--- src/rtl/spi_cfg_controller.sv ---
// Round-robin arbitrated SPI write master: 16-bit mode-0 frames {1'b1, addr[6:0], data[7:0]}, MSB first.
// Optional feature macro: SPI_CFG_ADDR_CHECK_EN (drop writes above 7'h04 with an err pulse).
module spi_cfg_controller #(
  parameter int CLK_DIV = 4,
  parameter int CS_GAP  = 4
) (
  input  logic       clk,
  input  logic       rst_n,
  input  logic       req0_valid,
  output logic       req0_ready,
  input  logic [6:0] req0_addr,
  input  logic [7:0] req0_data,
  input  logic       req1_valid,
  output logic       req1_ready,
  input  logic [6:0] req1_addr,
  input  logic [7:0] req1_data,
  output logic       nCS,
  output logic       SCLK,
  output logic       COPI,
  output logic       busy,
  output logic       done,
  output logic       grant_id,
  output logic       err
);

  localparam int CNT_MAX = (CLK_DIV > CS_GAP) ? CLK_DIV : CS_GAP;
  localparam int CW      = (CNT_MAX > 2) ? $clog2(CNT_MAX) : 1;
  localparam logic [CW-1:0] DIV_LAST = CW'(CLK_DIV - 1);
  localparam logic [CW-1:0] GAP_LAST = CW'(CS_GAP - 1);

  if (CLK_DIV < 2 || CS_GAP < 2) begin : g_param_check
    $error("spi_cfg_controller: CLK_DIV and CS_GAP must both be >= 2");
  end

  typedef enum logic [2:0] {
    ST_IDLE  = 3'd0,
    ST_SETUP = 3'd1,
    ST_HIGH  = 3'd2,
    ST_LOW   = 3'd3,
    ST_HOLD  = 3'd4,
    ST_GAP   = 3'd5
  } state_t;

  state_t          state_r, state_s;
  logic [CW-1:0]   cnt_r, cnt_s;
  logic [3:0]      bit_r, bit_s;
  logic [15:0]     frame_r, frame_s;
  logic            ptr_r, ptr_s;
  logic            grant_r, grant_s;
  logic            ncs_r, sclk_r, copi_r, busy_r, done_r, err_r;
  logic            ncs_s, sclk_s, copi_s, busy_s, done_s, err_s;
  logic            any_valid_s, sel_s, accept_s, bad_addr_s;
  logic [6:0]      acc_addr_s;
  logic [7:0]      acc_data_s;

  // Arbiter: a lone requester wins, a tie goes to the priority pointer.
  always_comb begin
    any_valid_s = req0_valid | req1_valid;
    sel_s       = (req0_valid && req1_valid) ? ptr_r : req1_valid;
    accept_s    = (state_r == ST_IDLE) && any_valid_s;
    acc_addr_s  = sel_s ? req1_addr : req0_addr;
    acc_data_s  = sel_s ? req1_data : req0_data;
`ifdef SPI_CFG_ADDR_CHECK_EN
    bad_addr_s  = (acc_addr_s > 7'h04);
`else
    bad_addr_s  = 1'b0;
`endif
  end

  assign req0_ready = rst_n & accept_s & ~sel_s;
  assign req1_ready = rst_n & accept_s & sel_s;

  // Next-state logic: every timed phase counts cnt_r from 0 to its last cycle.
  always_comb begin
    state_s = state_r;
    cnt_s   = cnt_r + {{(CW-1){1'b0}}, 1'b1};
    bit_s   = bit_r;
    frame_s = frame_r;
    ptr_s   = ptr_r;
    grant_s = grant_r;
    case (state_r)
      ST_IDLE: begin
        cnt_s = '0;
        if (accept_s) begin
          ptr_s   = ~sel_s;
          grant_s = sel_s;
          frame_s = {1'b1, acc_addr_s, acc_data_s};
          bit_s   = 4'd15;
          state_s = bad_addr_s ? ST_IDLE : ST_SETUP;
        end else begin
          state_s = ST_IDLE;
        end
      end
      ST_SETUP, ST_LOW: begin
        if (cnt_r == DIV_LAST) begin
          state_s = ST_HIGH;
          cnt_s   = '0;
        end else begin
          state_s = state_r;
        end
      end
      ST_HIGH: begin
        if (cnt_r == DIV_LAST) begin
          cnt_s = '0;
          if (bit_r == 4'd0) begin
            state_s = ST_HOLD;
          end else begin
            state_s = ST_LOW;
            bit_s   = bit_r - 4'd1;
          end
        end else begin
          state_s = ST_HIGH;
        end
      end
      ST_HOLD: begin
        if (cnt_r == DIV_LAST) begin
          state_s = ST_GAP;
          cnt_s   = '0;
        end else begin
          state_s = ST_HOLD;
        end
      end
      ST_GAP: begin
        if (cnt_r == GAP_LAST) begin
          state_s = ST_IDLE;
          cnt_s   = '0;
        end else begin
          state_s = ST_GAP;
        end
      end
      default: begin
        state_s = ST_IDLE;
        cnt_s   = '0;
      end
    endcase
  end

  // Output decode from the next state so the registered pins line up with the state.
  always_comb begin
    ncs_s  = 1'b1;
    sclk_s = 1'b0;
    copi_s = 1'b0;
    busy_s = (state_s != ST_IDLE);
    done_s = (state_s == ST_GAP) && (state_r != ST_GAP);
    err_s  = accept_s & bad_addr_s;
    case (state_s)
      ST_SETUP, ST_LOW: begin
        ncs_s  = 1'b0;
        copi_s = frame_s[bit_s];
      end
      ST_HIGH: begin
        ncs_s  = 1'b0;
        sclk_s = 1'b1;
        copi_s = frame_s[bit_s];
      end
      ST_HOLD: ncs_s = 1'b0;
      default: ncs_s = 1'b1;
    endcase
  end

  // State, counters, latched frame and arbiter pointer.
  always_ff @(posedge clk or negedge rst_n) begin
    if (!rst_n) begin
      state_r <= ST_IDLE;
      cnt_r   <= '0;
      bit_r   <= 4'd0;
      frame_r <= 16'h0000;
      ptr_r   <= 1'b0;
      grant_r <= 1'b0;
    end else begin
      state_r <= state_s;
      cnt_r   <= cnt_s;
      bit_r   <= bit_s;
      frame_r <= frame_s;
      ptr_r   <= ptr_s;
      grant_r <= grant_s;
    end
  end

  // Registered SPI pins and status pulses.
  always_ff @(posedge clk or negedge rst_n) begin
    if (!rst_n) begin
      ncs_r  <= 1'b1;
      sclk_r <= 1'b0;
      copi_r <= 1'b0;
      busy_r <= 1'b0;
      done_r <= 1'b0;
      err_r  <= 1'b0;
    end else begin
      ncs_r  <= ncs_s;
      sclk_r <= sclk_s;
      copi_r <= copi_s;
      busy_r <= busy_s;
      done_r <= done_s;
      err_r  <= err_s;
    end
  end

  assign nCS      = ncs_r;
  assign SCLK     = sclk_r;
  assign COPI     = copi_r;
  assign busy     = busy_r;
  assign done     = done_r;
  assign grant_id = grant_r;
  assign err      = err_r;

endmodule

--- config.mk ---
export PLATFORM = asap7
export DESIGN_NAME = spi_cfg_controller
export DESIGN_NICKNAME = d
export VERILOG_FILES = /design/src/rtl/spi_cfg_controller.sv
export SDC_FILE = /design/constraint.sdc
export NUM_CORES = 1
export LEC_CHECK = 0
export BUFFER_PORTS_ARGS = -buffer_cell BUFx2_ASAP7_75t_R
export CORE_AREA = 2 2 8.9 12.5
export CORNER = TC
export CTS_BUF_LIST = BUFx4_ASAP7_75t_R
export CTS_CLUSTER_DIAMETER = 8
export CTS_CLUSTER_SIZE = 12
export DETAILED_ROUTE_END_ITERATION = 7
export DIE_AREA = 0 0 10.9 14.5
export PLACE_DENSITY = 0.66
export SLEW_MARGIN = 20
export SYNTH_ARGS = -nofsm -noshare
export SYNTH_HDL_FRONTEND = slang
export SYNTH_SLANG_ARGS = --single-unit
--- constraint.sdc ---
# times in ps, capacitances in fF
create_clock -name clk -period 380 [get_ports clk]
set_input_delay 38 -clock clk [delete_from_list [all_inputs] [get_ports clk]]
set_output_delay 38 -clock clk [all_outputs]
set_load 0.5 [all_outputs]
==> summary.md, run 1 <==
| Metric | Value |
|---|---|
| Run status | `finished, final reports clean` |
| Number of remaining DRC errors | `0` |
| Final GP Congestion | `0.5109` |
| Post-route antenna net violation count | `0` |
| CP peak stage delay | `84 ps` |
| Mean post-synth cell area | `0.1542 sq um` |
| P&R area growth vs syn | `22.66%` |
| RSZ-0062 raised after global routing | `false` |
| Effective utilization at floorplan | `43.96%` |
| Internal power | `112.2 uW` |
| Die area | `158.1 sq um` |
| M2 Use GR | `7.728%` |
| Placed instance count | `347` |
| Drt first-iter violations | `65` |
| Number of detailed-routing iterations run before antenna repair | `2` |
| Worst ir drop on vdd | `0.001348 V` |
| Clock power frac | `37.2%` |
| Layer with the highest usage after global routing | `M3` |
| Wirelength, routed | `622 microns` |
| Critical path data required time | `416 ps` |
| Via count of the routed design | `2093` |
| Final cell area excluding filler cells | `37.65 sq um` |
| Post-Layout Cell Count | `354` |
| Global routing usage summed across all routing layers | `4.827%` |
| Floorplan row count | `38` |
| Critical path fanouts, max | `7` |
| Fraction of final layout cells sized beyond drive strength 1 | `47.84%` |
| WL per Instance | `1.757 microns` |
| Detail-routed via count per cell | `5.912` |
| Final period util | `92.98%` |
| Clock buffers created by TritonCTS | `5` |
| Worst reg-to-reg setup slack | `27 ps` |
| Fraction of power consumed by sequential logic | `49.6%` |
| Startpoint of the lowest-slack register-to-register path | `cnt_r[1]` |
| Highest-count cells in the layout ignoring fill and taps | `41 x BUFx2, 32 x DFFASRHQNx1, 32 x TIEHIx1` |
| Final design utilization | `53.93%` |
| Final #Nets | `312` |
| Clock-pin slew on the worst setup and hold paths | `20 ps` |
| M3 global-route usage | `11.32%` |
| Hold buffers post-CTS | `0` |
| Portion of the post-synthesis area used by sequential elements | `39.52%` |
| Final Max Tran Viols | `0` |
| Combinational fraction of design power | `13.2%` |
| Final setup violation count | `0` |
| Category of the worst setup path capture point | `flop` |
| Min-Delay Path Class | `in -> async` |
| Sum of net half-perimeters after detailed placement | `515.4 microns` |
| Clock Skews | `2.999 ps` |
| Transition at the pin with the smallest max-transition slack | `99.97 ps` |
| Die span in x | `10.90 microns` |
| Worst-case clock buffer depth | `2` |
| Most common cell after layout, fill and taps aside | `BUFx2` |
| Slowest-stage cell, CP | `DFFASRHQNx1` |
| Post-synthesis sequential element count | `32` |
| Number of H-tree levels | `2` |
| Number of primary I/O pins | `43` |
| FF-to-FF End | `COPI` |
| Max-capacitance violation count | `0` |
| Post-synth design cell area | `30.69 sq um` |
| Fmax | `2830 MHz` |
| Power dissipated by switching net loads | `43.65 uW` |
| GR Layer Usage M4 | `2.123%` |
| Global-route wire length before repair | `977 microns` |
| Worst setup path class | `reg -> reg` |
| Critical Path, Cell by Cell | `NOR2x2 > AND5x2 > OA211x2 > NOR3x1 > INVx2 > AND2x2 > AO22x1 > OR3x1 > AOI211x1` |
| Power density over the cells | `4140 mW/mm^2` |
| Arr. time, crit path | `389 ps` |
| Area of the placeable core | `69.81 sq um` |
| Termination of the worst setup path | `COPI` |
| Buffers added on ports | `41` |
| Sum of negative setup slack | `0 ps` |
| TritonCTS clock tree | `done` |
| Remaining max-slew budget at the tightest pin | `68.76%` |
| Setup Slack @ Placement | `24.68 ps` |
| CP Launch Type | `flop` |
| Antenna diodes | `0` |
| Clock Sinks | `32` |
| Instance area at placement | `37.02 sq um` |
| Post-CTS setup repair buffer count | `0` |
| PnR worst setup slack | `26.67 ps` |
| Minimum clock period | `353.3 ps` |
| Synth Warn # | `1` |
| Clock root buffer | `BUFx4` |
| Overall die height | `14.50 microns` |
| Remaining global-route overflow | `0` |
| Pleak | `0.03190 uW` |
| Synthesized instance count | `199` |
| Timing startpoint of the critical path | `cnt_r[1]` |
| Final-report hold violation count | `0` |
| Net Sw Frac | `28.01%` |
| Worst Reg-to-Reg Cells | `9` |
| Post-CTS Resized | `0` |
| Pin count of the biggest net entering global routing | `33` |
| Number of global-route vias before repair | `2106` |
| Worst skew pair latency | `55 ps` |
| Unique masters post-synth | `38` |
cell usage after synthesis (all sizes together):
library cell | number | share of area, %
AND2 | 32 | 9.9
DFFASRHQN | 32 | 40
INV | 18 | 2.9
OA31 | 15 | 11
NAND2 | 11 | 3.3
BUF | 10 | 3.8
OA211 | 10 | 3.8
OAI21 | 10 | 3.8
AO21 | 8 | 2.3
NOR2 | 8 | 2.7
OA21 | 8 | 2.7
AOI21 | 7 | 2.7
AND3 | 5 | 1.5
OR3 | 5 | 1.4
AO22 | 4 | 1.7
AND4 | 3 | 1.0
AND5 | 2 | 1.3
AO32 | 2 | 0.76
AOI211 | 1 | 0.57
AOI22 | 1 | 0.48
NAND3 | 1 | 0.95
NOR3 | 1 | 0.52
OR2 | 1 | 0.57
OR5 | 1 | 0.38
TIEHI | 1 | 0.14
TIELO | 1 | 0.14
XOR2 | 1 | 0.52
logic make-up after synthesis:
kind of cell	synth area share, %
simple gates	23.52
compound gates	29.41
flops	39.52
other cells	0.2850
buf+inv	6.746
xor+xnor	0.5226
critical path, delay by kind of cell, from the launching register on:
family          cells  cell delay, ps
simple gates        5             151
compound gates      3              81
buf+inv             1              15
flops               1              84
area by class of cell:
cell class              count  area (sq um)
fillers                   381         32.16
multi-input cells         137         16.40
flip-flops and latches     32         12.13
repair buffers             51         3.922
well taps                  76         2.216
tie cells                  33         1.443
inverters                  18        0.9040
clock buffers               5        0.5103
clock inverters             2        0.1166
registers in the layout, indices dropped and copies added, names as in the netlist:
| register | count |
|---|---|
| COPI | 1 |
| SCLK | 1 |
| bit_r | 4 |
| busy | 1 |
| cnt_r | 2 |
| done | 1 |
| frame_r | 16 |
| grant_id | 1 |
| nCS | 1 |
| ptr_r | 1 |
| state_r | 3 |
how the worst min path moves through the flow:
stage,startpoint,to,slack (ps),cells after the start
6_report,rst_n,cnt_r[0],14,2
2_1_floorplan,rst_n,nCS,11,0
4_1_cts,rst_n,cnt_r[0],17,2
5_1_grt,rst_n,cnt_r[0],16,2
3_5_place_dp,frame_r[15],frame_r[15],53,1
3_3_place_gp,frame_r[15],frame_r[15],53,1
layer usage:
layer | wire length (microns) | part of all wire, % | vias up
M7 | 0 | 0 | -
M6 | 0 | 0 | 0
M5 | 37 | 5.9 | 0
M4 | 49 | 7.9 | 31
M3 | 341 | 55 | 94
M2 | 193 | 31 | 1151
M1 | - | - | 817
through the flow:
stage,hold WS (ps),total power (uW)
floorplan,11.33,91.68
global placement,52.63,100.2
detailed placement,52.81,100.3
CTS,17.15,157.3
global route,16.36,161.5
finish,14.39,155.9
power by group through the flow:
stage	Clock, uW	Sequential [uW]	Combinational [uW]
CTS	59.3	77.4	20.6
global route	62.5	77.3	21.7
floorplan	0	79.7	12.0
global placement	0	79.7	20.5
finish	57.9	77.4	20.6
detailed placement	0	79.7	20.6
(Power assumes the default switching activity.)
==> run 2, diff against run 1 <==
--- a/config.mk
+++ b/config.mk
@@ -5,7 +5,6 @@
 export SDC_FILE = /design/constraint.sdc
 export NUM_CORES = 1
 export LEC_CHECK = 0
-export BUFFER_PORTS_ARGS = -buffer_cell BUFx2_ASAP7_75t_R
 export CORE_AREA = 2 2 8.9 12.5
 export CORNER = TC
 export CTS_BUF_LIST = BUFx4_ASAP7_75t_R
@@ -13,7 +12,7 @@
 export CTS_CLUSTER_SIZE = 12
 export DETAILED_ROUTE_END_ITERATION = 7
 export DIE_AREA = 0 0 10.9 14.5
-export PLACE_DENSITY = 0.66
+export DONT_BUFFER_PORTS = 1
 export SLEW_MARGIN = 20
 export SYNTH_ARGS = -nofsm -noshare
 export SYNTH_HDL_FRONTEND = slang
==> run 2 against run 1 <==
Cell count fell by 11%. Die area did not move. Design area fell by 7.6%. Combinational power fell by 33%. Core utilization fell by 4.1 points. Hold slack got worse by 12 ps. Register-to-register slack improved by 6 ps. Sequential power barely moved. Setup slack improved by 6.3 ps. Clock skew fell by 0.21 ps. Largest cell class unchanged. Flip-flop and latch count did not move. Highest routed layer unchanged. First-iteration DRC count fell by 11%.
==> summary.md, run 2 (synthesized netlist as in run 1, its figures left out) <==
| Metric | Value |
|---|---|
| Run status | `finished, final reports clean` |
| Drt first-iter violations | `58 (-11%)` |
| Sum of net half-perimeters after detailed placement | `482.2 microns (-6.4%)` |
| Worst slack on hold paths | `2.337 ps (-12.05 ps)` |
| Worst Reg-to-Reg Cells | `9 (unchanged)` |
| Worst setup path class | `reg -> reg` |
| Area of the placeable core | `69.81 sq um (unchanged)` |
| Arr. time, crit path | `383 ps (-6 ps)` |
| Critical path fanouts, max | `7 (unchanged)` |
| Number of flip-flops under the largest register name | `16 (unchanged)` |
| Antenna diodes | `0 (unchanged)` |
| Final #Nets | `271 (-13%)` |
| CP Launch Type | `flop` |
| Final setup violation count | `0 (unchanged)` |
| Effective utilization at floorplan | `43.96% (unchanged)` |
| PnR worst setup slack | `32.93 ps (+6.260 ps)` |
| Critical Path, Cell by Cell | `NOR2x2 > AND5x2 > OA211x2 > NOR3x1 > INVx2 > AND2x2 > AO22x1 > OR3x1 > AOI211x1` |
| Clock Skews | `2.788 ps (-0.2109 ps)` |
| Clock buffers created by TritonCTS | `5 (unchanged)` |
| Category of the worst setup path capture point | `flop` |
| Overall die height | `14.50 microns (unchanged)` |
| Worst skew pair latency | `54 ps (about the same)` |
| Wirelength, routed | `615 microns (-1.1%)` |
| TritonCTS clock tree | `done` |
| Sum of negative setup slack | `0 ps (unchanged)` |
| Final Max Tran Viols | `0 (unchanged)` |
| RSZ-0062 raised after global routing | `false` |
| Final period util | `91.33% (-1.6 points)` |
| Critical path data required time | `416 ps (about the same)` |
| Buffers added on ports | `0 (-100%)` |
| Remaining global-route overflow | `0 (unchanged)` |
| Termination of the worst setup path | `COPI` |
| Transition at the pin with the smallest max-transition slack | `156.6 ps (+56.64 ps)` |
| Number of H-tree levels | `2 (unchanged)` |
| CP peak stage delay | `83 ps (about the same)` |
| Worst-case clock buffer depth | `2 (unchanged)` |
| Global routing usage summed across all routing layers | `4.930% (+0.10 points)` |
| Slowest-stage cell, CP | `DFFASRHQNx1` |
| Highest-count cells in the layout ignoring fill and taps | `32 x DFFASRHQNx1, 32 x TIEHIx1, 28 x AND2x2` |
| Clock Sinks | `32 (unchanged)` |
| Worst reg-to-reg setup slack | `33 ps (+6 ps)` |
| FF-to-FF End | `COPI` |
| Clock-pin slew on the worst setup and hold paths | `20 ps (about the same)` |
| Startpoint of the lowest-slack register-to-register path | `cnt_r[1]` |
| Pleak | `0.02873 uW (-10%)` |
| Power density over the cells | `4547 mW/mm^2 (+9.8%)` |
| Minimum clock period | `347.1 ps (-6.261 ps)` |
| Max-capacitance violation count | `0 (unchanged)` |
| Detail-routed via count per cell | `6.096 (+3.1%)` |
| Post-route antenna net violation count | `0 (unchanged)` |
| Fmax | `2881 MHz (+1.8%)` |
| Number of detailed-routing iterations run before antenna repair | `3 (+1)` |
| Fraction of final layout cells sized beyond drive strength 1 | `39.08% (-8.8 points)` |
| Via count of the routed design | `1914 (-8.6%)` |
| Largest registers | `frame_r: 16 flops, bit_r: 4 flops, state_r: 3 flops` |
| Remaining max-slew budget at the tightest pin | `51.06% (-18 points)` |
| Number of global-route vias before repair | `1825 (-13%)` |
| Die span in x | `10.90 microns (unchanged)` |
| Pin count of the biggest net entering global routing | `33 (unchanged)` |
| Setup Slack @ Placement | `31.16 ps (+6.481 ps)` |
| Final-report hold violation count | `0 (unchanged)` |
| Floorplan row count | `38 (unchanged)` |
| WL per Instance | `1.959 microns (+11%)` |
| Post-CTS setup repair buffer count | `0 (unchanged)` |
| Final GP Congestion | `0.5221 (+2.2%)` |
| Min-Delay Path Class | `in -> async` |
| P&R area growth vs syn | `13.35%` |
| Number of primary I/O pins | `43 (unchanged)` |
| Area used by multi-input combinational logic | `16.40 sq um (unchanged)` |
| Die area | `158.1 sq um (unchanged)` |
| Clock root buffer | `BUFx4` |
| Filler cell count | `378 (-0.79%)` |
| Largest Register | `frame_r` |
| Global-route wire length before repair | `971 microns (-0.61%)` |
| Worst ir drop on vdd | `0.001288 V (-4.5%)` |
| Area of all sequential standard cells | `12.13 sq um (unchanged)` |
| Timing startpoint of the critical path | `cnt_r[1]` |
| Number of remaining DRC errors | `0 (unchanged)` |
-- run 2: changes by cell type in the layout (fill, tap and decap cells not counted), sizes merged --
cell,delta
BUF,-39
INV,-1
-- run 2: repair_timing --
action	in CTS	in global routing
gates resized for setup	0	0
hold buffers	1	0
hold endpoints to repair	32	0
-- run 2: layout make-up --
| class | count | area share (%) |
|---|---|---|
| Sequential cell | 32 | 34.87 |
| Multi-Input combinational cell | 137 | 47.15 |
| Tap cell | 76 | 6.370 |
| Inverter | 18 | 2.598 |
| Tie cell | 33 | 4.149 |
| Timing Repair Buffer | 10 | 2.640 |
| Clock buffer | 7 | 2.054 |
| Clock inverter | 1 | 0.1676 |
-- run 2: metal layers --
metal,up-vias,global-route usage (%),routed length [microns]
M1,736,-,-
M2,1067,8.346,196
M3,83,10.44,325
M4,28,2.772,55
M5,0,2.546,38
M6,0,0,0
M7,-,0,0
-- run 2: critical path, delay by kind of cell (launching register included) --
kind,cells,cell delay (ps)
AO/OA/AOI/OAI,3,80
buffers and inverters,1,14
flip-flops,1,83
AND/OR/NAND/NOR,5,149
-- run 2: through the flow --
step                      std cells  utilization (%)  instance area, sq um  power [uW]
final                           314            49.83                 34.79       158.2
after global routing            314            49.83                 34.79       164.2
after CTS                       314            49.83                 34.79       159.8
after detailed placement        305            48.62                 33.94       91.51
after global placement          305            48.62                 33.94       91.47
after floorplan                 230                -                 32.05       91.68
-- run 2: worst min-delay path by stage --
stage,end,cells past startpoint
global placement,nCS,0
CTS,frame_r[9],2
global route,frame_r[9],2
finish,bit_r[2],1
floorplan,nCS,0
detailed placement,nCS,0
-- run 2: power by group --
part	total [uW]	internal, uW	switching [uW]
clock	66.9	33.6	33.2
sequential	77.4	77.4	0
combinational	13.9	5.30	8.61
==> run 3, diff against run 2 <==
==> constraint.sdc (replaced) <==
# times in ps, capacitances in fF
create_clock -name clk -period 290 [get_ports clk]
set_input_delay 29 -clock clk [delete_from_list [all_inputs] [get_ports clk]]
set_output_delay 29 -clock clk [all_outputs]
set_load 0.5 [all_outputs]
==> run 3 against run 2 <==
Sequential share of layout area down 3.7 points. Global-route usage rose by 0.27 points. Hold slack gained 10 ps. Register-to-register slack got worse by 67 ps. Clock power is 31% higher. Die area did not move. Critical path depth unchanged. Fmax grew 7.0%. Cell count up 15%. Critical path type unchanged. Highest routed layer unchanged. Setup slack got worse by 67 ps. Wire length increased by 8.1%. The flow now finishes with violations (setup timing). Count of clock-buffer cells in the layout is the same.
==> summary.md, run 3 (synthesized netlist as in run 1, its figures left out) <==
| Metric | Value |
|---|---|
| Run status | `finished with violations` |
| Violations in the final reports | `setup timing` |
| Wirelength, routed | `665 microns (+8.1%)` |
| Number of global-route vias before repair | `2071 (+13%)` |
| Worst setup path class | `reg -> reg` |
| Number of flip-flops under the largest register name | `16 (unchanged)` |
| Post-route antenna net violation count | `0 (unchanged)` |
| Pleak | `0.03647 uW (+27%)` |
| Category of the worst setup path capture point | `flop` |
| Worst Reg-to-Reg Cells | `9 (unchanged)` |
| Pin count of the biggest net entering global routing | `33 (unchanged)` |
| Overall die height | `14.50 microns (unchanged)` |
| Critical path data required time | `326 ps (-90 ps)` |
| Effective utilization at floorplan | `43.96% (unchanged)` |
| Clock Sinks | `32 (unchanged)` |
| Placed instance count | `327 (+7.2%)` |
| Post-Layout Cell Count | `361 (+15%)` |
| Clock Skews | `3.099 ps (+0.3112 ps)` |
| Clock root buffer | `BUFx4` |
| CP Launch Type | `flop` |
| Arr. time, crit path | `360 ps (-23 ps)` |
| Min-Delay Path Class | `in -> async` |
| Final setup violation count | `1 (+1)` |
| Power density over the cells | `5430 mW/mm^2 (+19%)` |
| Worst ir drop on vdd | `0.001720 V (+34%)` |
| Worst slack on hold paths | `12.52 ps (+10.18 ps)` |
| Final-report hold violation count | `0 (unchanged)` |
| Number of primary I/O pins | `43 (unchanged)` |
| Worst skew pair latency | `55 ps (about the same)` |
| Transition at the pin with the smallest max-transition slack | `147.2 ps (-9.394 ps)` |
| Number of H-tree levels | `2 (unchanged)` |
| Fmax | `3082 MHz (+7.0%)` |
| Remaining global-route overflow | `0 (unchanged)` |
| P&R area growth vs syn | `26.75%` |
| Final design utilization | `55.72% (+5.9 points)` |
| Detail-routed via count per cell | `5.734 (-5.9%)` |
| FF-to-FF End | `COPI` |
| WL per Instance | `1.842 microns (-5.9%)` |
| Via count of the routed design | `2070 (+8.2%)` |
| Area of the placeable core | `69.81 sq um (unchanged)` |
| Largest registers | `frame_r: 16 flops, bit_r: 4 flops, state_r: 3 flops` |
| Sum of negative setup slack | `-34.47 ps (-34.47 ps)` |
| Global-route wire length before repair | `1033 microns (+6.4%)` |
| Minimum clock period | `324.5 ps (-22.60 ps)` |
| Buffers added on ports | `0 (unchanged)` |
| Die span in x | `10.90 microns (unchanged)` |
| Worst-case clock buffer depth | `2 (unchanged)` |
| Clock buffers created by TritonCTS | `5 (unchanged)` |
| Highest-count cells in the layout ignoring fill and taps | `32 x DFFASRHQNx1, 32 x TIEHIx1, 31 x BUFx3` |
| Number of detailed-routing iterations run before antenna repair | `4 (+1)` |
| Final cell area excluding filler cells | `38.90 sq um (+12%)` |
| Remaining max-slew budget at the tightest pin | `53.99% (+2.9 points)` |
| PnR worst setup slack | `-34.47 ps (-67.40 ps)` |
| Startpoint of the lowest-slack register-to-register path | `state_r[0]` |
| Sum of net half-perimeters after detailed placement | `523 microns (+8.5%)` |
| Antenna diodes | `0 (unchanged)` |
| Max-capacitance violation count | `0 (unchanged)` |
| Fraction of final layout cells sized beyond drive strength 1 | `50.18% (+11 points)` |
| Worst reg-to-reg setup slack | `-34 ps (-67 ps)` |
| Largest Register | `frame_r` |
| Floorplan row count | `38 (unchanged)` |
| Instance area at placement | `36.10 sq um (+6.4%)` |
| Clock-pin slew on the worst setup and hold paths | `20 ps (about the same)` |
| Final Max Tran Viols | `0 (unchanged)` |
| Global routing usage summed across all routing layers | `5.200% (+0.27 points)` |
| Drt first-iter violations | `37 (-36%)` |
| Die area | `158.1 sq um (unchanged)` |
| Final #Nets | `318 (+17%)` |
| TritonCTS clock tree | `done` |
| Final GP Congestion | `0.5371 (+2.9%)` |
| Number of remaining DRC errors | `0 (unchanged)` |
| Final period util | `111.9% (+21 points)` |
| RSZ-0062 raised after global routing | `true` |
| Critical path fanouts, max | `8 (+1)` |
[run 3: critical path, stage by stage, from the launching register on]
cell and delay (ps):
DFFASRHQNx1 72, BUFx6f 29, BUFx3 19, AND5x1 39
AO21x2 28, BUFx3 31, AOI21x1 13, AO22x1 26
OR3x1 31, AOI211x1 15
[run 3: repair_timing]
| action | CTS | global route |
|---|---|---|
| cloned | 0 | 0 |
| hold buffers | 15 | 8 |
| setup buffers | 1 | 2 |
| endpoints found under the setup margin | 1 | 1 |
| gates resized for setup | 1 | 2 |
| endpoints found under the hold margin | 42 | 4 |
| pin swaps | 2 | 0 |
[run 3: worst max path at each step]
stage	start	endpoint	slack [ps]	cells after the start
finish	state_r[0]	COPI	-34	9
CTS	state_r[0]	COPI	-35	9
detailed placement	state_r[0]	COPI	-43	9
global placement	state_r[0]	COPI	-43	9
global route	cnt_r[0]	COPI	-46	9
floorplan	bit_r[2]	COPI	-43	10
[run 3: layer usage]
layer	up-vias	track usage (%)	wire length (microns)
M1	830	-	-
M2	1126	8.174	207
M3	88	11.66	360
M4	26	2.597	52
M5	0	2.880	45
M6	0	0	0
M7	-	0	0
[run 3: layout make-up]
cell class | count | area [sq um]
well taps | 76 | 2.216
repair buffers | 57 | 4.826
clock buffers | 7 | 0.7144
inverters | 18 | 0.9185
fillers | 381 | 30.91
flip-flops and latches | 32 | 12.13
multi-input cells | 137 | 16.59
clock inverters | 1 | 0.05832
tie cells | 33 | 1.443
[run 3: through the flow]
stage,power [uW],setup slack (ps)
floorplan,120.1,-43.25
global placement,120.5,-42.59
detailed placement,120.6,-43.49
CTS,213.2,-34.97
global route,219.8,-46.36
finish,211.2,-34.47
[run 3: report_power, final]
group          internal, uW  switching [uW]
Clock                  44.1            43.3
Sequential              101               0
Combinational          10.0            12.4
Total                   156            55.7
